The PDK used here is IHP SG13G2 with a modified .lib file: the timing, capacitance and power values were changed, while the .lef, .gds and wire RC files are unchanged. All results below are for the modified .lib, and differ from what the original PDK gives.

===== src/rtl/rca_pkg.sv =====
// rca_pkg
// Shared constants and helpers for the pipelined ripple-carry adder.
//   DEFAULT_WIDTH / DEFAULT_CHUNK : default operand width and bits per stage
//   stages()                      : number of pipeline stages (= latency)
//   width_ok()                    : true when WIDTH splits evenly into CHUNKs
package rca_pkg;

    localparam int DEFAULT_WIDTH = 16;
    localparam int DEFAULT_CHUNK = 4;

    function automatic int stages(input int width, input int chunk);
        return width / chunk;
    endfunction

    function automatic bit width_ok(input int width, input int chunk);
        return (chunk > 0) && (width >= chunk) && ((width % chunk) == 0);
    endfunction

endpackage


===== src/rtl/full_adder.sv =====
// full_adder
// One-bit full adder cell used as the building block of every ripple slice.
//   a, b, cin : addend bits and carry in
//   s, cout   : sum bit and carry out
module full_adder (
    input  logic a,
    input  logic b,
    input  logic cin,
    output logic s,
    output logic cout
);

    assign s    = a ^ b ^ cin;
    assign cout = (a & b) | (cin & (a ^ b));

endmodule


===== src/rtl/rca_chunk.sv =====
// rca_chunk
// Combinational CHUNK-bit ripple adder made of full_adder cells.
//   a, b  : CHUNK-bit slices of the operands
//   cin   : carry into bit 0
//   s     : CHUNK-bit sum
//   cout  : carry out of the MSB
//   cmsb  : carry into the MSB (paired with cout to detect signed overflow)
module rca_chunk
    import rca_pkg::*;
#(
    parameter int CHUNK = DEFAULT_CHUNK
) (
    input  logic [CHUNK-1:0] a,
    input  logic [CHUNK-1:0] b,
    input  logic             cin,
    output logic [CHUNK-1:0] s,
    output logic             cout,
    output logic             cmsb
);

    logic [CHUNK:0] carry;

    assign carry[0] = cin;

    for (genvar i = 0; i < CHUNK; i++) begin : g_bit
        full_adder u_fa (
            .a   (a[i]),
            .b   (b[i]),
            .cin (carry[i]),
            .s   (s[i]),
            .cout(carry[i+1])
        );
    end

    assign cout = carry[CHUNK];
    assign cmsb = carry[CHUNK-1];

endmodule


===== src/rtl/rca_pipelined.sv =====
// rca_pipelined
// Pipelined ripple-carry adder/subtractor. Each CHUNK-bit slice of the
// operation is resolved in its own stage, so one operation is accepted per
// enabled cycle and its result appears STAGES enabled edges later.
//   clk       : clock, rising edge
//   reset     : synchronous active-high, clears all pipeline state
//   enable    : 1 advances the pipeline, 0 holds every register
//   valid_in  : qualifies A, B, Cin, sub
//   A, B      : WIDTH-bit operands
//   Cin       : carry in (add mode only)
//   sub       : 0 = A + B + Cin, 1 = A - B
//   Q         : {carry out, WIDTH-bit result}
//   valid_out : one-cycle pulse when Q/overflow carry a new result
//   overflow  : two's-complement overflow of the WIDTH-bit result
module rca_pipelined
    import rca_pkg::*;
#(
    parameter int WIDTH = DEFAULT_WIDTH,
    parameter int CHUNK = DEFAULT_CHUNK
) (
    input  logic             clk,
    input  logic             reset,
    input  logic             enable,
    input  logic             valid_in,
    input  logic [WIDTH-1:0] A,
    input  logic [WIDTH-1:0] B,
    input  logic             Cin,
    input  logic             sub,
    output logic [WIDTH:0]   Q,
    output logic             valid_out,
    output logic             overflow
);

    localparam int STAGES = stages(WIDTH, CHUNK);

    if (!width_ok(WIDTH, CHUNK)) begin : g_bad_width
        $error("rca_pipelined: WIDTH must be a non-zero multiple of CHUNK");
    end

    // Subtraction is A + ~B + 1, so B is inverted once at the entry and the
    // forced carry-in provides the +1.
    logic [WIDTH-1:0] b_eff;
    assign b_eff = sub ? ~B : B;

    logic             cmsb_last;
    logic [WIDTH-1:0] fin_sum;
    logic             fin_cout;
    logic             fin_ovf;
    logic             fin_valid;

    // Stage k sees the operand bits from chunk k upwards (a_op/b_op), the
    // carry from stage k-1 and the low sum chunks already finished. Stage 0
    // takes these straight from the inputs; later stages own a register that
    // captures the previous stage's results, which forms the operand skew.
    for (genvar k = 0; k < STAGES; k++) begin : g_stage
        localparam int OPW = WIDTH - k * CHUNK;

        logic [OPW-1:0]         a_op;
        logic [OPW-1:0]         b_op;
        logic                   c_op;
        logic                   v_op;
        logic [CHUNK-1:0]       s_c;
        logic                   cout_c;
        logic [(k+1)*CHUNK-1:0] sum_all;

        if (k == 0) begin : g_head
            assign a_op    = A;
            assign b_op    = b_eff;
            assign c_op    = sub | Cin;
            assign v_op    = valid_in;
            assign sum_all = s_c;
        end else begin : g_reg
            localparam int PREV_OPW = WIDTH - (k - 1) * CHUNK;

            logic [k*CHUNK-1:0] sum_q;

            // Stage register: moves the previous stage's carry, finished sum
            // chunks and still-pending operand chunks one step down the pipe.
            always_ff @(posedge clk) begin
                if (reset) begin
                    v_op  <= 1'b0;
                    c_op  <= 1'b0;
                    a_op  <= '0;
                    b_op  <= '0;
                    sum_q <= '0;
                end else if (enable) begin
                    v_op  <= g_stage[k-1].v_op;
                    c_op  <= g_stage[k-1].cout_c;
                    a_op  <= g_stage[k-1].a_op[PREV_OPW-1:CHUNK];
                    b_op  <= g_stage[k-1].b_op[PREV_OPW-1:CHUNK];
                    sum_q <= g_stage[k-1].sum_all;
                end
            end

            assign sum_all = {s_c, sum_q};
        end

        if (k == STAGES - 1) begin : g_last
            rca_chunk #(.CHUNK(CHUNK)) u_chunk (
                .a   (a_op[CHUNK-1:0]),
                .b   (b_op[CHUNK-1:0]),
                .cin (c_op),
                .s   (s_c),
                .cout(cout_c),
                .cmsb(cmsb_last)
            );
        end else begin : g_mid
            logic cmsb_unused;

            rca_chunk #(.CHUNK(CHUNK)) u_chunk (
                .a   (a_op[CHUNK-1:0]),
                .b   (b_op[CHUNK-1:0]),
                .cin (c_op),
                .s   (s_c),
                .cout(cout_c),
                .cmsb(cmsb_unused)
            );
        end
    end

    // Register after the last slice; overflow is resolved here because only
    // the top slice knows both the carry into and out of the MSB.
    always_ff @(posedge clk) begin
        if (reset) begin
            fin_valid <= 1'b0;
            fin_sum   <= '0;
            fin_cout  <= 1'b0;
            fin_ovf   <= 1'b0;
        end else if (enable) begin
            fin_valid <= g_stage[STAGES-1].v_op;
            fin_sum   <= g_stage[STAGES-1].sum_all;
            fin_cout  <= g_stage[STAGES-1].cout_c;
            fin_ovf   <= cmsb_last ^ g_stage[STAGES-1].cout_c;
        end
    end

    // Output registers only take real results; bubbles and stalls leave the
    // last result visible, and valid_out pulses once per delivered result.
    always_ff @(posedge clk) begin
        if (reset) begin
            Q         <= '0;
            overflow  <= 1'b0;
            valid_out <= 1'b0;
        end else begin
            valid_out <= enable & fin_valid;
            if (enable && fin_valid) begin
                Q        <= {fin_cout, fin_sum};
                overflow <= fin_ovf;
            end
        end
    end

endmodule


===== config.mk =====
export PLATFORM = ihp-sg13g2
export DESIGN_NAME = rca_pipelined
export DESIGN_NICKNAME = d
export VERILOG_FILES = /design/src/rtl/rca_pkg.sv /design/src/rtl/full_adder.sv /design/src/rtl/rca_chunk.sv /design/src/rtl/rca_pipelined.sv
export SDC_FILE = /design/constraint.sdc
export NUM_CORES = 1
export LEC_CHECK = 0
export BUFFER_PORTS_ARGS = -buffer_cell sg13g2_buf_2
export CAP_MARGIN = 5
export CORE_MARGIN = 20
export CORE_UTILIZATION = 60
export CTS_BUF_LIST = sg13g2_buf_2 sg13g2_buf_4 sg13g2_buf_8
export CTS_CLUSTER_DIAMETER = 50
export DETAILED_ROUTE_END_ITERATION = 12
export GPL_ROUTABILITY_DRIVEN = 0
export LIB_FILES = /design/modified/sg13g2_stdcell_typ_1p20V_25C.lib
export MAX_ROUTING_LAYER = Metal4
export PLACE_DENSITY = 0.85
export SLEW_MARGIN = 20
export SYNTH_ARGS = -nofsm -noshare
export SYNTH_HDL_FRONTEND = slang
export SYNTH_SLANG_ARGS = --single-unit

===== constraint.sdc =====
create_clock -name clk -period 1 [get_ports clk]
set_input_delay 0 -clock clk [delete_from_list [all_inputs] [get_ports clk]]
set_output_delay 0 -clock clk [all_outputs]
set_load 0.02 [all_outputs]

===== ihp-sg13g2_excerpts/config.mk =====
# From ihp-sg13g2/config.mk (excerpt)
# The design's config.mk overrides what is set with ?=.
export DONT_USE_CELLS += \
sg13g2_lgcp_1 \
sg13g2_sighold \
sg13g2_slgcp_1 \
sg13g2_dfrbp_2
export IO_PLACER_V ?= Metal2
export IO_PLACER_H ?= Metal3
export MIN_ROUTING_LAYER    ?= Metal2
export MAX_ROUTING_LAYER    ?= Metal5

===== ihp-sg13g2_excerpts/tech.lef =====
# From ihp-sg13g2/lef/sg13g2_tech.lef (excerpt)
LAYER Metal1
  TYPE ROUTING ;
  DIRECTION HORIZONTAL ;
  PITCH 0.42 ;
  WIDTH 0.16 ;
END Metal1
LAYER Metal2
  TYPE ROUTING ;
  DIRECTION VERTICAL ;
  PITCH 0.48 ;
  WIDTH 0.20 ;
END Metal2
LAYER Metal3
  TYPE ROUTING ;
  DIRECTION HORIZONTAL ;
  PITCH 0.42 ;
  WIDTH 0.20 ;
END Metal3
LAYER Metal4
  TYPE ROUTING ;
  DIRECTION VERTICAL ;
  PITCH 0.48 ;
  WIDTH 0.20 ;
END Metal4
LAYER Metal5
  TYPE ROUTING ;
  DIRECTION HORIZONTAL ;
  PITCH 0.42 ;
  WIDTH 0.20 ;
END Metal5
# From ihp-sg13g2/lef/sg13g2_stdcell.lef (excerpt)
SITE CoreSite
  CLASS CORE ;
  SIZE 0.48 BY 3.78 ;
END CoreSite

===== ihp-sg13g2_excerpts/setRC.tcl =====
# From ihp-sg13g2/setRC.tcl (excerpt)
# kohm/um and pF/um, for estimates until the routed wires are extracted.
set_layer_rc -layer Metal2 -resistance 2.53519E-03 -capacitance 1.69121E-04
set_layer_rc -layer Metal3 -resistance 1.54329E-03 -capacitance 1.82832E-04
set_layer_rc -layer Metal4 -resistance 6.31424E-04 -capacitance 1.66454E-04
set_layer_rc -layer Metal5 -resistance 6.84051E-04 -capacitance 8.57431E-05
set_wire_rc -signal -resistance 2.07259E-03 -capacitance 1.73072E-04
set_wire_rc -clock -resistance 2.48603E-03 -capacitance 1.44812E-04

===== ihp-sg13g2_excerpts/modified/cells.lib =====
/* modified .lib (not the original values) */
/* Excerpt of the modified library that the flow read. It holds, for a selection of cell families,
   the type with the most total area after synthesis of run 1. Some cells of the worst setup path
   after synthesis of run 1 are included. Delay tables are given for some arcs of that path, cut to
   the rows and columns near its slews and loads. The other tables are samples, cut to their first
   index points. Everything else is left out. */
/* /design/modified/sg13g2_stdcell_typ_1p20V_25C.lib (modified) */
library (sg13g2_stdcell_typ_1p20V_25C) {
  delay_model : table_lookup;
  capacitive_load_unit (1,pf);
  leakage_power_unit : "1pW";
  time_unit : "1ns";
  voltage_unit : "1V";
  nom_voltage : 1.2;
  power_lut_template (POWER_7x7ds1) {
    variable_1 : input_transition_time;
    variable_2 : total_output_net_capacitance;
  }
  lu_table_template (TIMING_DELAY_7x7ds1) {
    variable_1 : input_net_transition;
    variable_2 : total_output_net_capacitance;
  }
  power_lut_template (passive_POWER_7x1ds1) {
    variable_1 : input_transition_time;
  }
  cell (sg13g2_a21oi_1) {
    area : 9.072;
    cell_leakage_power : 44.646;
    pin (Y) {
      direction : "output";
      function : "!((A1*A2)+B1)";
      max_capacitance : 0.3;
      internal_power () {
        related_pin : "B1";
        rise_power (POWER_7x7ds1) {
          index_1 ("0.0186, 0.0966");
          index_2 ("0.001, 0.0234");
          values ( \
            "0.0020284, 0.00243311", \
            "0.00197463, 0.00220801" \
          );
        }
      }
    }
    pin (A1) {
      direction : "input";
      capacitance : 0.00280295;
    }
    pin (A2) {
      direction : "input";
      capacitance : 0.00283603;
    }
    pin (B1) {
      direction : "input";
      capacitance : 0.00267681;
    }
  }
  cell (sg13g2_a21oi_2) {
    area : 14.5152;
    pin (Y) {
      direction : "output";
      function : "!((A1*A2)+B1)";
      max_capacitance : 0.6;
      timing () {
        related_pin : "A1";
        timing_sense : negative_unate;
        timing_type : combinational;
        cell_fall (TIMING_DELAY_7x7ds1) {
          index_1 ("0.0186, 0.0966, 0.174");
          index_2 ("0.001, 0.0468, 0.078");
          values ( \
            "0.0288756, 0.106903, 0.15826", \
            "0.0509791, 0.140528, 0.192254", \
            "0.0645322, 0.169991, 0.224695" \
          );
        }
      }
    }
    pin (A1) {
      direction : "input";
      capacitance : 0.00540613;
    }
    pin (A2) {
      direction : "input";
      capacitance : 0.00565466;
    }
    pin (B1) {
      direction : "input";
      capacitance : 0.0052453;
    }
  }
  cell (sg13g2_and2_1) {
    area : 9.072;
    cell_leakage_power : 52.2918;
    pin (X) {
      direction : "output";
      function : "(A*B)";
      max_capacitance : 0.3;
    }
    pin (A) {
      direction : "input";
      capacitance : 0.00292394;
    }
    pin (B) {
      direction : "input";
      capacitance : 0.00291654;
    }
  }
  cell (sg13g2_and4_1) {
    area : 14.5152;
    pin (X) {
      direction : "output";
      function : "(A*B*C*D)";
      max_capacitance : 0.3;
      timing () {
        related_pin : "A";
        timing_sense : positive_unate;
        timing_type : combinational;
        cell_rise (TIMING_DELAY_7x7ds1) {
          index_1 ("0.0186, 0.0966, 0.174");
          index_2 ("0.001, 0.0234");
          values ( \
            "0.11037, 0.19075", \
            "0.139544, 0.220591", \
            "0.163372, 0.245308" \
          );
        }
      }
    }
    pin (A) {
      direction : "input";
      capacitance : 0.00272524;
    }
    pin (B) {
      direction : "input";
      capacitance : 0.00287016;
    }
    pin (C) {
      direction : "input";
      capacitance : 0.00286487;
    }
    pin (D) {
      direction : "input";
      capacitance : 0.00287402;
    }
  }
  cell (sg13g2_buf_1) {
    area : 7.2576;
    cell_leakage_power : 65.087;
    pin (X) {
      direction : "output";
      function : "A";
      max_capacitance : 0.3;
    }
    pin (A) {
      direction : "input";
      capacitance : 0.00219549;
    }
  }
  cell (sg13g2_buf_16) {
    area : 45.36;
    pin (X) {
      direction : "output";
      function : "A";
      max_capacitance : 4.8;
      timing () {
        related_pin : "A";
        timing_sense : positive_unate;
        timing_type : combinational;
        cell_fall (TIMING_DELAY_7x7ds1) {
          index_1 ("0.0186, 0.0966");
          index_2 ("0.001, 0.3744");
          values ( \
            "0.0782724, 0.160654", \
            "0.124195, 0.208181" \
          );
        }
      }
    }
    pin (A) {
      direction : "input";
      capacitance : 0.0165384;
    }
  }
  cell (sg13g2_buf_8) {
    area : 23.5872;
    pin (X) {
      direction : "output";
      function : "A";
      max_capacitance : 2.4;
      timing () {
        related_pin : "A";
        timing_sense : positive_unate;
        timing_type : combinational;
        cell_fall (TIMING_DELAY_7x7ds1) {
          index_1 ("0.0186, 0.0966");
          index_2 ("0.001, 0.1872");
          values ( \
            "0.0781706, 0.159444", \
            "0.124246, 0.207019" \
          );
        }
      }
    }
    pin (A) {
      direction : "input";
      capacitance : 0.00830881;
    }
  }
  cell (sg13g2_dfrbpq_1) {
    area : 48.9888;
    cell_leakage_power : 326.73;
    pin (Q) {
      direction : "output";
      function : "IQ";
      max_capacitance : 0.3;
      timing () {
        related_pin : "CLK";
        timing_sense : non_unate;
        timing_type : rising_edge;
        cell_rise (TIMING_DELAY_7x7ds1) {
          index_1 ("0.0186, 0.0966, 0.174");
          index_2 ("0.001, 0.0234, 0.039");
          values ( \
            "0.148496, 0.210478, 0.251628", \
            "0.184189, 0.246717, 0.287977", \
            "0.208574, 0.270987, 0.312237" \
          );
        }
      }
    }
    pin (CLK) {
      direction : "input";
      capacitance : 0.00340671;
      internal_power () {
        rise_power (passive_POWER_7x1ds1) {
          index_1 ("0.0186, 0.0966, 0.174");
          values ( \
            "0.0058548, 0.00565007, 0.00566406" \
          );
        }
      }
    }
    pin (D) {
      direction : "input";
      capacitance : 0.00174613;
    }
    pin (RESET_B) {
      direction : "input";
      capacitance : 0.00625659;
    }
    ff (IQ,IQN) {
      clear : "RESET_B'";
      clocked_on : "CLK";
      next_state : "D";
    }
  }
  cell (sg13g2_inv_1) {
    area : 5.4432;
    cell_leakage_power : 40.9521;
    pin (Y) {
      direction : "output";
      function : "!(A)";
      max_capacitance : 0.3;
      timing () {
        related_pin : "A";
        timing_sense : negative_unate;
        timing_type : combinational;
        cell_rise (TIMING_DELAY_7x7ds1) {
          index_1 ("0.0186, 0.0966, 0.174");
          index_2 ("0.001, 0.0234");
          values ( \
            "0.0238551, 0.0984804", \
            "0.0462067, 0.14776", \
            "0.0573728, 0.186795" \
          );
        }
      }
    }
    pin (A) {
      direction : "input";
      capacitance : 0.00326889;
    }
  }
  cell (sg13g2_mux2_1) {
    area : 18.144;
    cell_leakage_power : 110.853;
    pin (X) {
      direction : "output";
      function : "(!S*A0)+(S*A1)";
      max_capacitance : 0.3;
      timing () {
        related_pin : "A0";
        timing_sense : positive_unate;
        timing_type : combinational;
        cell_rise (TIMING_DELAY_7x7ds1) {
          index_1 ("0.0186, 0.0966");
          index_2 ("0.001, 0.0234, 0.039");
          values ( \
            "0.0513233, 0.0972002, 0.126037", \
            "0.0743939, 0.120487, 0.149386" \
          );
        }
      }
    }
    pin (A0) {
      direction : "input";
      capacitance : 0.00325324;
    }
    pin (A1) {
      direction : "input";
      capacitance : 0.00337499;
    }
    pin (S) {
      direction : "input";
      capacitance : 0.00590886;
    }
  }
  cell (sg13g2_nand2_1) {
    area : 7.2576;
    cell_leakage_power : 47.9349;
    pin (Y) {
      direction : "output";
      function : "!(A*B)";
      max_capacitance : 0.3;
      timing () {
        related_pin : "A";
        timing_sense : negative_unate;
        timing_type : combinational;
        cell_rise (TIMING_DELAY_7x7ds1) {
          index_1 ("0.0186, 0.0966, 0.174");
          index_2 ("0.001, 0.0234");
          values ( \
            "0.016357, 0.0625394", \
            "0.031468, 0.0932494", \
            "0.0390091, 0.117582" \
          );
        }
      }
      internal_power () {
        related_pin : "B";
        rise_power (POWER_7x7ds1) {
          index_1 ("0.0186, 0.0966, 0.174");
          index_2 ("0.001, 0.0234");
          values ( \
            "0.00122762, 0.00132047", \
            "0.00113161, 0.0012348", \
            "0.00120483, 0.00119599" \
          );
        }
      }
    }
    pin (A) {
      direction : "input";
      capacitance : 0.00239532;
    }
    pin (B) {
      direction : "input";
      capacitance : 0.00247184;
    }
  }
  cell (sg13g2_nor2_1) {
    area : 7.2576;
    cell_leakage_power : 36.4863;
    pin (Y) {
      direction : "output";
      function : "!(A+B)";
      max_capacitance : 0.3;
    }
    pin (A) {
      direction : "input";
      capacitance : 0.00346638;
    }
    pin (B) {
      direction : "input";
      capacitance : 0.00332773;
    }
  }
  cell (sg13g2_nor3_1) {
    area : 9.072;
    pin (Y) {
      direction : "output";
      function : "!(A+B+C)";
      max_capacitance : 0.3;
      timing () {
        related_pin : "B";
        timing_sense : negative_unate;
        timing_type : combinational;
        cell_fall (TIMING_DELAY_7x7ds1) {
          index_1 ("0.0186, 0.0966, 0.174");
          index_2 ("0.001, 0.0234");
          values ( \
            "0.0284546, 0.0798831", \
            "0.0577515, 0.128352", \
            "0.0742414, 0.165053" \
          );
        }
      }
    }
    pin (A) {
      direction : "input";
      capacitance : 0.00343252;
    }
    pin (B) {
      direction : "input";
      capacitance : 0.00344538;
    }
    pin (C) {
      direction : "input";
      capacitance : 0.00330459;
    }
  }
  cell (sg13g2_o21ai_1) {
    area : 9.072;
    cell_leakage_power : 86.1152;
    pin (Y) {
      direction : "output";
      function : "!((A1+A2)*B1)";
      max_capacitance : 0.3;
      timing () {
        related_pin : "A1";
        timing_sense : negative_unate;
        timing_type : combinational;
        cell_rise (TIMING_DELAY_7x7ds1) {
          index_1 ("0.0186, 0.0966");
          index_2 ("0.001, 0.0234, 0.039");
          values ( \
            "0.0728572, 0.243753, 0.360773", \
            "0.10393, 0.279075, 0.396402" \
          );
        }
      }
    }
    pin (A1) {
      direction : "input";
      capacitance : 0.0034727;
    }
    pin (A2) {
      direction : "input";
      capacitance : 0.00344082;
    }
    pin (B1) {
      direction : "input";
      capacitance : 0.00330592;
    }
  }
  cell (sg13g2_or2_1) {
    area : 9.072;
    cell_leakage_power : 56.2985;
    pin (X) {
      direction : "output";
      function : "(A+B)";
      max_capacitance : 0.3;
      timing () {
        related_pin : "A";
        timing_sense : positive_unate;
        timing_type : combinational;
        cell_rise (TIMING_DELAY_7x7ds1) {
          index_1 ("0.0186, 0.0966");
          index_2 ("0.001, 0.0234");
          values ( \
            "0.0620034, 0.134575", \
            "0.102883, 0.176031" \
          );
        }
      }
    }
    pin (A) {
      direction : "input";
      capacitance : 0.00224656;
    }
    pin (B) {
      direction : "input";
      capacitance : 0.00209038;
    }
  }
  cell (sg13g2_tiehi) {
    area : 7.2576;
    cell_leakage_power : 20.3231;
    pin (L_HI) {
      direction : "output";
      function : "1";
    }
  }
  cell (sg13g2_xnor2_1) {
    area : 14.5152;
    cell_leakage_power : 85.6975;
    pin (Y) {
      direction : "output";
      function : "!(A^B)";
      max_capacitance : 0.3;
    }
    pin (A) {
      direction : "input";
      capacitance : 0.0059591;
    }
    pin (B) {
      direction : "input";
      capacitance : 0.00539361;
    }
  }
  cell (sg13g2_xor2_1) {
    area : 14.5152;
    pin (X) {
      direction : "output";
      function : "(A^B)";
      max_capacitance : 0.3;
      timing () {
        related_pin : "A";
        timing_sense : non_unate;
        timing_type : combinational;
        cell_rise (TIMING_DELAY_7x7ds1) {
          index_1 ("0.0186, 0.0966");
          index_2 ("0.001, 0.0234");
          values ( \
            "0.0393466, 0.127747", \
            "0.0585175, 0.149924" \
          );
        }
      }
    }
    pin (A) {
      direction : "input";
      capacitance : 0.00608999;
    }
    pin (B) {
      direction : "input";
      capacitance : 0.00544375;
    }
  }
}

# results with the modified .lib
# Cells and area after synthesis of run 1, for the excerpt's cell types
# cell n total_area_um2
set synth_cells_by_type {}
lappend synth_cells_by_type {dfrbpq_1 116 5682.7}
lappend synth_cells_by_type {nand2_1 177 1284.6}
lappend synth_cells_by_type {a21oi_1 112 1016.1}
lappend synth_cells_by_type {nor2_1 63 457.2}
lappend synth_cells_by_type {xnor2_1 23 333.8}
lappend synth_cells_by_type {xor2_1 19 275.8}
lappend synth_cells_by_type {buf_1 30 217.7}
lappend synth_cells_by_type {nor3_1 20 181.4}
lappend synth_cells_by_type {o21ai_1 16 145.2}
lappend synth_cells_by_type {or2_1 7 63.5}
lappend synth_cells_by_type {buf_16 1 45.4}
lappend synth_cells_by_type {and2_1 4 36.3}
lappend synth_cells_by_type {inv_1 6 32.7}
lappend synth_cells_by_type {buf_8 1 23.6}
lappend synth_cells_by_type {mux2_1 1 18.1}
lappend synth_cells_by_type {a21oi_2 1 14.5}
lappend synth_cells_by_type {and4_1 1 14.5}
lappend synth_cells_by_type {tiehi 1 7.3}
lappend synth_cells_by_type {{types not in the excerpt (11)} 55 540.4}
lappend synth_cells_by_type {total 654 10390.8}

# Slew, load and delay along the worst setup path after synthesis of run 1
# OpenSTA, ideal clock, no wires.
dict set report synth_path_start {
  path_type {input-to-reg}
  input_arrival_ns 0.0000
}
# cell pins edges input_slew_ns fanout output_load_pF cell_delay_ns
set synth_path_arcs {}
lappend synth_path_arcs {buf_8 A->X fall->fall 0.0000 5 0.0276 0.0787}
lappend synth_path_arcs {buf_16 A->X fall->fall 0.0313 10 0.0394 0.0943}
lappend synth_path_arcs {xor2_1 A->X fall->rise 0.0294 3 0.0120 0.0858}
lappend synth_path_arcs {xor2_1 B->X rise->rise 0.0851 6 0.0167 0.1292}
lappend synth_path_arcs {nor3_1 B->Y rise->fall 0.1100 1 0.0034 0.0685}
lappend synth_path_arcs {o21ai_1 A1->Y fall->rise 0.0423 1 0.0027 0.0954}
lappend synth_path_arcs {and4_1 A->X rise->rise 0.0728 1 0.0054 0.1464}
lappend synth_path_arcs {a21oi_2 A1->Y rise->fall 0.0468 1 0.0018 0.0382}
dict set report synth_capture {
  arrival_ns 0.7364
  required_time_ns 0.8818
  slack_ns 0.1454
}

# results with the modified .lib
==> impl_metrics.ini, run 1 <==
[timing]
slew_viol_final = 0
fmax_mhz = 1010
drv_fanout = 1
setup_viol = 0
timing.final.crit_share_pct = 99.0
fin_skew_ps = 20.9
slew-limit-headroom_pct = 90.0
fin_hold_ws_ps = -24.7
hold_viol_final = 2
worst_pin_slew_ps = 251
fin_crit_ps = 990
tns_ps = 0

[clock_tree]
clk_latency_ps = 570
cts_buffers = 49
cts-root-buf = buf_4
clkTransAtPathRegs_ps = 50
clock-sinks = 116
clockBufferDepth = 3
cts_max_level = 5
cts_tree = built

[die]
coreArea_sq_um = 16800
initial_core_util_pct = 61.7
die_x_um = 172
taps = 0
fp-row-count = 34
fp.dieH_um = 172
die_area_sq_um = 29400
pin_count = 57

[worst_setup_path]
critPathKind = in2reg
end_kind = register
crit_chain = buf_2, xor2_1, dlygate4sd3_1, xnor2_1, dlygate4sd3_1, nor2_2, a21oi_1, nor2_2
cp_top_family = buffers and inverters
cp-start-kind = primary input
worst-path-max-fanout = 6
critPathRequiredTime_ps = 1430
cp_slowest_cell = dlygate4sd3_1
slowest_delay_ps = 490
cp_num_buf_inv = 3
cp.arrival_ps = 1420

[final_layout]
multi_input_area_sq_um = 4290
nNetsFinal = 1005
area_growth_pct = 36.5
seqCellArea_sq_um = 5690
drive_above_1_share_pct = 16.4
diodes = 0
design_area_sq_um = 14200
finalCoreUtilization_pct = 84.2
fillers = 555

[run_status]
status = finished, violations left
violations = hold timing, fanout limit

[logic_synthesis]
synth_cell_types = 29
synth-seq-area-share_pct = 54.7
synthCells = 654
ys_warn_count = 1
netlist_area_sq_um = 10400
avgSynthCellArea_sq_um = 15.9
synthFlopType = dfrbpq_1
ys_ff_latch = 116

[detailed_routing]
dr.pass1.iters = 5
drtIter0Drc = 358
vias_per_cell = 5.83
routedWlPerCell_um = 24.3
wirelength_um = 23700
drc = 0
route.antenna.remaining_nets = 0
vias = 5696

[placed_design]
port_buffers = 56
hpwl_um = 13200
place_area_sq_um = 12000

[global_route]
grt_max_degree = 17
grt_overflow = 0
grt_pass1_wl_um = 37000
grt_pass1_vias = 5499
antenna_found_initial = 0
track_usage_pct = 15.3

[pwr]
finalPower_w = 0.00774
leakage_nw = 140
ir_drop_uv = 9910
powerDensity_nw_per_um2 = 546

[flow_run]
max-cap-violations = 0

[min_path]
hold_path_class = in2reg
==> final timing paths <==
path	slack, ps	endpoint	cells after the start	start
setup / recovery	10	g_stage[1].g_reg.sum_q[0]	8	B[0]
hold / removal	-20	g_stage[1].g_reg.sum_q[2]	6	sub
setup reg to reg	20	g_stage[2].c_op	6	g_stage[1].c_op
hold reg to reg	260	Q[5]	2	fin_sum[5]
==> flip-flops by register name, summed over array words and instances, names as in the netlist <==
| name | count |
|---|---|
| fin_sum | 16 |
| fin_ovf | 1 |
| g_stage.v_op | 3 |
| Q | 17 |
| fin_valid | 1 |
| valid_out | 1 |
| g_stage.a_op | 24 |
| fin_cout | 1 |
| g_stage.g_reg.sum_q | 24 |
| g_stage.b_op | 24 |
| g_stage.c_op | 3 |
| overflow | 1 |
==> worst register-to-register path: stages, from the launching register on <==
cell	delay, ps
dfrbpq_1	240
nor2_2	90
nor3_2	150
or2_1	150
a21o_1	110
a22oi_1	60
a21oi_1	80
==> power breakdown <==
part	internal [W]	switching (W)
sequential	0.00342	0.0000907
clock	0.00180	0.00161
combinational	0.000317	0.000492
total	0.00554	0.00219
==> stage by stage <==
| stage | setup slack (ps) | std cells |
|---|---|---|
| final | 10.1 | 977 |
| after global routing | -43.8 | 977 |
| after CTS | 30.3 | 977 |
| after detailed placement | -26.5 | 852 |
| after global placement | 72.6 | 850 |
| after floorplan | 145 | 769 |
==> cells in the final DEF (no fill, tap or decap), types with 7 or more instances in the layout <==
cell,instances
nor2_2,7
a22oi_1,7
nand2_1,177
xor2_1,19
o21ai_1,16
a21oi_1,109
nor3_1,18
dfrbpq_1,110
nor2_1,56
tiehi,116
buf_2,68
buf_4,46
nor2b_1,12
or2_1,7
buf_8,26
dlygate4sd3_1,63
buf_1,52
xnor2_1,23
==> area by class of cell <==
type | count | area share [%]
flip-flops and latches | 116 | 40.2
multi-input cells | 482 | 30.2
clock buffers | 61 | 7.27
repair buffers | 195 | 16.1
inverters | 7 | 0.282
tie cells | 116 | 5.94
==> routing by layer <==
metal | vias up | track usage, % | wire, um
Metal1 | 2752 | - | -
Metal2 | 2590 | 31.2 | 12700
Metal3 | 354 | 14.2 | 8750
Metal4 | 0 | 0.737 | 2210
Metal5 | - | - | 0
==> timing repair <==
item | CTS | global route
setup endpoints to repair | 0 | 15
hold buffers | 64 | 5
resized for setup | 0 | 20
setup buffers | 0 | 1
endpoints found under the hold margin | 73 | 7
==> cells by family (layout without fill, tap and decap cells) <==
kind of cell              Yosys count  after routing  synth area share, %
DFF                               116            116                 54.7
xor gates and xnor gates           42             42                 5.87
muxes                               1              1                0.175
other                               1            116               0.0698
AOI/OAI and AO/OA                 140            140                 12.6
buffers and inverters              55            263                 4.54
and+or+nand+nor                   299            299                 22.1
==> cells in the mapped netlist (2+ instances only) <==
library cell  instances  share of area [%]
xnor2_1              23                3.2
nor2_1               63                4.4
nand2b_1              6               0.52
xor2_1               19                2.7
or3_1                 2               0.24
nor3_1               20                1.7
or2_1                 7               0.61
buf_2                16                1.4
nor2b_1              12                1.0
nor4_1                2               0.21
a21oi_1             112                9.8
and2_1                4               0.35
a22oi_1               7               0.73
a21o_1                3               0.37
buf_1                30                2.1
nand3_1               4               0.35
o21ai_1              16                1.4
inv_1                 6               0.31
nand2_1             177                 12
dfrbpq_1            116                 55
(Power assumes the default switching activity.)
==> run 2: changes to the inputs <==
CORE_UTILIZATION = 55   (was 60)
PLACE_DENSITY = 0.79   (was 0.85)
SLEW_MARGIN = default   (was 20)
# results with the modified .lib
==> run 2 against run 1 <==
Compared with the run above: the run ends with fanout limit, setup timing unresolved; sequential power is essentially flat; clock power hardly changed; register-to-register slack lost 60 ps; sequential cell count unchanged; combinational power decreased by 4.8%; global-route usage down 2.5 points; die area is 6.9% higher; final cell count did not move; worst hold slack better by 53 ps; clock skew shrank 9.5 ps; first-iteration DRC count decreased by 0.84%; critical endpoint is now g_stage[2].g_reg.sum_q[7]; largest cell class unchanged; highest routed layer unchanged.
==> impl_metrics.ini, run 2 (same netlist as run 1, synthesis figures left out) <==
[timing]
timing.final.crit_share_pct = 104
fin_skew_ps = 11.3
hold_viol_final = 0
tns_ps = -40.6
setup_viol = 1
drv_fanout = 1
worst_pin_slew_ps = 263
layout_setup_ws_ps = -40.6
fmax_mhz = 961
slew_viol_final = 0
slew-limit-headroom_pct = 89.5
fin_crit_ps = 1040

[detailed_routing]
vias = 5401
route.antenna.remaining_nets = 0
wirelength_um = 21500
vias_per_cell = 5.53
dr.pass1.iters = 4
routedWlPerCell_um = 22.0
route.metal4.wl_um = 1280
drc = 0
wl_metal3_um = 7550
drtIter0Drc = 355
wl_metal2_um = 12700

[clock_tree]
clockBufferDepth = 3
clkTransAtPathRegs_ps = 50
cts_buffers = 49
clock-sinks = 116
postCtsSetupBuffers = 0
cts_tree = built
clk_latency_ps = 540
cts_max_level = 5
cts-root-buf = buf_4

[worst_setup_path]
cp-start-kind = register
cp.arrival_ps = 1450
end_kind = register
critPathRequiredTime_ps = 1410
critPathKind = reg2reg
worst-path-max-fanout = 4

[die]
fp-row-count = 35
die_area_sq_um = 31500
die_x_um = 177
coreArea_sq_um = 18200
fp.dieH_um = 177
pin_count = 57
taps = 0
initial_core_util_pct = 57.2

[placed_design]
place_ws_ps = 19.2
port_buffers = 56
hpwl_um = 13700
dpl.cell_count = 842

[final_layout]
final_cells = 977
reg.largest.list = g_stage.a_op (24), g_stage.b_op (24), g_stage.g_reg.sum_q (24)
final_common_cell = nand2_1
drive_above_1_share_pct = 14.6
mostFrequentLayoutCells = nand2_1, tiehi, dfrbpq_1, a21oi_1, dlygate4sd3_1
diodes = 0
nNetsFinal = 1005
area_growth_pct = 36.7
fillers = 714

[pwr]
powerDensity_nw_per_um2 = 540
leakage_nw = 164
ir_drop_uv = 7220

[global_route]
grt_max_degree = 17
grt_overflow = 0
track_usage_pct = 12.8
antenna_found_initial = 0
grt_pass1_wl_um = 34100
grt_pass1_vias = 5298

[flow_run]
max-cap-violations = 0

[run_status]
violations = fanout limit, setup timing
status = finished, violations left

[min_path]
hold_path_class = in2reg
run 2: cell types whose count changed in the layout (fill, tap and decap cells not counted):
cell           before  now
dlygate4sd3_1      63   78
buf_1              52   44
buf_8              26   21
nor2_1             56   61
nor2_2              7    2
dfrbpq_1          110  114
dfrbpq_2            6    2
buf_2              68   66
a21oi_1           109  110
a21oi_2             4    3
nor3_1             18   19
nor3_2              2    1
nor4_1              2    1
nor4_2              0    1
run 2: power breakdown:
| group | total (W) | switching [W] | internal [W] |
|---|---|---|---|
| Combinational | 0.000770 | 0.000457 | 0.000312 |
| Clock | 0.00340 | 0.00160 | 0.00180 |
| Sequential | 0.00350 | 0.0000799 | 0.00342 |
run 2: timing repair:
action / 4_1_cts / 5_1_grt
hold endpoints to repair: 88 / 27
setup endpoints to repair: 0 / 10
gates resized for setup: 0 / 9
hold buffers: 80 / 4
run 2: critical path, stage by stage, from the launching register on:
cell,delay [ps]
dfrbpq_1,240
nor2_2,100
nor3_2,160
nor2_1,100
a22oi_1,120
nor2_1,80
nor3_1,120
run 2: worst paths after layout:
path                        startpoint                   endpoint  slack [ps]  depth (start not counted)
max                 g_stage[1].a_op[1]  g_stage[2].g_reg.sum_q[7]         -40                          6
min                                sub  g_stage[1].g_reg.sum_q[0]          30                          7
max reg2reg         g_stage[1].a_op[1]  g_stage[2].g_reg.sum_q[7]         -40                          6
min reg2reg  g_stage[3].g_reg.sum_q[3]                 fin_sum[3]         260                          2
run 2: per-stage QoR:
stage	power, W	util [%]	hold WS, ps	instance area (sq um)
after floorplan	0.00393	-	89.2	11200
after global placement	0.00409	65.5	167	11900
after detailed placement	0.00412	65.5	169	11900
after CTS	0.00762	78.3	-15.3	14200
after global routing	0.00802	78.2	13.9	14200
final	0.00767	78.2	28.1	14200
run 2: area by class of cell:
class	count	area [sq um]	area share (%)
inverters	7	39.9	0.281
clock buffers	61	1030	7.26
multi-input cells	482	4270	30.0
flip-flops and latches	116	5690	40.0
repair buffers	195	2340	16.5
tie cells	116	842	5.93
run 2: metal layers:
metal	global-route usage, %	up-vias	share of wire [%]
Metal1	-	2752	-
Metal2	27.0	2448	59
Metal5	-	-	0
Metal4	0.492	0	6.0
Metal3	11.4	201	35
==> run 3: changes to the inputs <==
CELL_PAD_IN_SITES_DETAIL_PLACEMENT = 1   (was default)
CELL_PAD_IN_SITES_GLOBAL_PLACEMENT = 1   (was default)
CORE_UTILIZATION = 48   (was 55)
PLACE_DENSITY = 0.85   (was 0.79)
SKIP_LAST_GASP = 1   (was default)
# results with the modified .lib
==> run 3 against run 2 <==
Compared with the run above: critical endpoint is now g_stage[1].g_reg.sum_q[3]; critical path type is now in2reg; worst setup slack improved by 80 ps; critical path depth increased by 2; clock skew shrank 4.7 ps; the run ends with fanout limit unresolved; non-clock buffer count down 35; maximum frequency up 8.3%.
==> impl_metrics.ini, run 3 (same netlist as run 1, synthesis figures left out) <==
[run_status]
status = finished, violations left
violations = fanout limit

[clock_tree]
clk_latency_ps = 380
cts_tree = built
cts_buffers = 49
clockBufferDepth = 3
cts_max_level = 5
clock-sinks = 116
cts-root-buf = buf_8
clkTransAtPathRegs_ps = 30

[detailed_routing]
drtIter0Drc = 237
wl_metal3_um = 7900
route.metal4.wl_um = 633
wl_metal2_um = 13300
routedWlPerCell_um = 23.2
drc = 0
vias = 5022
route.antenna.remaining_nets = 0
wirelength_um = 21800
dr.pass1.iters = 4
vias_per_cell = 5.33

[die]
die_area_sq_um = 35000
fp.dieH_um = 187
pin_count = 57
die_x_um = 187
initial_core_util_pct = 49.3
fp-row-count = 38
coreArea_sq_um = 21100
taps = 0

[global_route]
track_usage_pct = 12.0
grt_pass1_wl_um = 35200
grt_overflow = 0
grt_pass1_vias = 5362
antenna_found_initial = 0
grt_max_degree = 17

[timing]
slew-limit-headroom_pct = 91.1
slew_viol_final = 0
fin_hold_ws_ps = 14.6
worst_pin_slew_ps = 224
fmax_mhz = 1040
drv_fanout = 1
timing.final.crit_share_pct = 96.1
fin_skew_ps = 6.66
setup_viol = 0
fin_crit_ps = 961
hold_viol_final = 0

[worst_setup_path]
critPathRequiredTime_ps = 1260
end_kind = register
crit_chain = dlygate4sd3_1, a221oi_1, a21o_1, a22oi_1, buf_1, nor2_1, a21oi_1, a21oi_2
r2r-start = g_stage[2].c_op
rrSetupSlack_ps = 40
cp.arrival_ps = 1220
cp.depth = 8
critPathKind = in2reg
slowest_delay_ps = 530
cp_top_family = buffers and inverters
worst-path-max-fanout = 6
cp_slowest_cell = dlygate4sd3_1
cp-start-kind = primary input
reg2reg_depth = 6
cp_num_buf_inv = 2
rr_endpoint = g_stage[3].c_op

[final_layout]
area_growth_pct = 34.4
diodes = 0
final_common_cell = nand2_1
final_cells = 942
reg.largest.list = g_stage.a_op (24), g_stage.b_op (24), g_stage.g_reg.sum_q (24)
design_area_sq_um = 14000
fillers = 1399
drive_above_1_share_pct = 17.1
finalCoreUtilization_pct = 66.2
nNetsFinal = 970
mostFrequentLayoutCells = nand2_1, tiehi, dfrbpq_1, a21oi_1, buf_2

[min_path]
hold_path_class = in2reg
holdPathEnd = g_stage[1].g_reg.sum_q[1]
min_path_cells = 7
min-delay-start = B[0]

[placed_design]
port_buffers = 56
dpl.cell_count = 848
hpwl_um = 15600
place_area_sq_um = 12000

[flow_run]
max-cap-violations = 0

[pwr]
powerDensity_nw_per_um2 = 614
leakage_nw = 190
ir_drop_uv = 12600
finalPower_w = 0.00857
-- run 3: final cells by class --
type	count	area [sq um]	share of cell area [%]
Inverter	7	39.9	0.286
Timing Repair Buffer	160	1770	12.7
Sequential cell	116	5690	40.7
Clock buffer	61	1330	9.52
Tie cell	116	842	6.03
Multi-Input combinational cell	482	4300	30.8
-- run 3: layer usage --
| metal | GRT usage, % | up-vias | part of all wire [%] |
|---|---|---|---|
| Metal1 | - | 2694 | - |
| Metal2 | 24.9 | 2250 | 61 |
| Metal5 | - | - | 0 |
| Metal4 | 0 | 0 | 2.9 |
| Metal3 | 11.2 | 78 | 36 |
-- run 3: worst max path at each step --
stage / start / end / slack (ps)
2_1_floorplan: sub / g_stage[1].g_reg.sum_q[3] / 150
3_3_place_gp: B[1] / g_stage[1].g_reg.sum_q[3] / 80
3_5_place_dp: g_stage[2].a_op[1] / g_stage[3].c_op / -10
4_1_cts: g_stage[2].a_op[0] / g_stage[3].c_op / 3
5_1_grt: A[1] / g_stage[1].g_reg.sum_q[3] / -30
6_report: A[1] / g_stage[1].g_reg.sum_q[3] / 40
-- run 3: per-stage QoR --
| step | setup TNS, ps | worst slack [ps] |
|---|---|---|
| global placement | 0 | 79.2 |
| detailed placement | -18.4 | -13.8 |
| CTS | 0 | 2.87 |
| global route | -26.3 | -26.3 |
| finish | 0 | 39.3 |
| floorplan | 0 | 145 |
-- run 3: what timing repair did --
item	in CTS	in global routing
resized for setup	4	11
hold buffers	34	1
cloned	0	0
hold endpoints to repair	33	1
setup buffers	0	1
pin swaps	1	3
setup endpoints to repair	2	10
-- run 3: power breakdown --
part | internal, W | switching, W
clock | 0.00256 | 0.00179
combinational | 0.000261 | 0.000441
sequential | 0.00344 | 0.0000810
-- run 3: tightest hold or removal path, cell delays in order --
cell and delay (ps):
buf_2 100, nand2b_1 40, a22oi_1 50, xnor2_1 60
nor2_1 40, a21oi_1 30, nor2_1 40
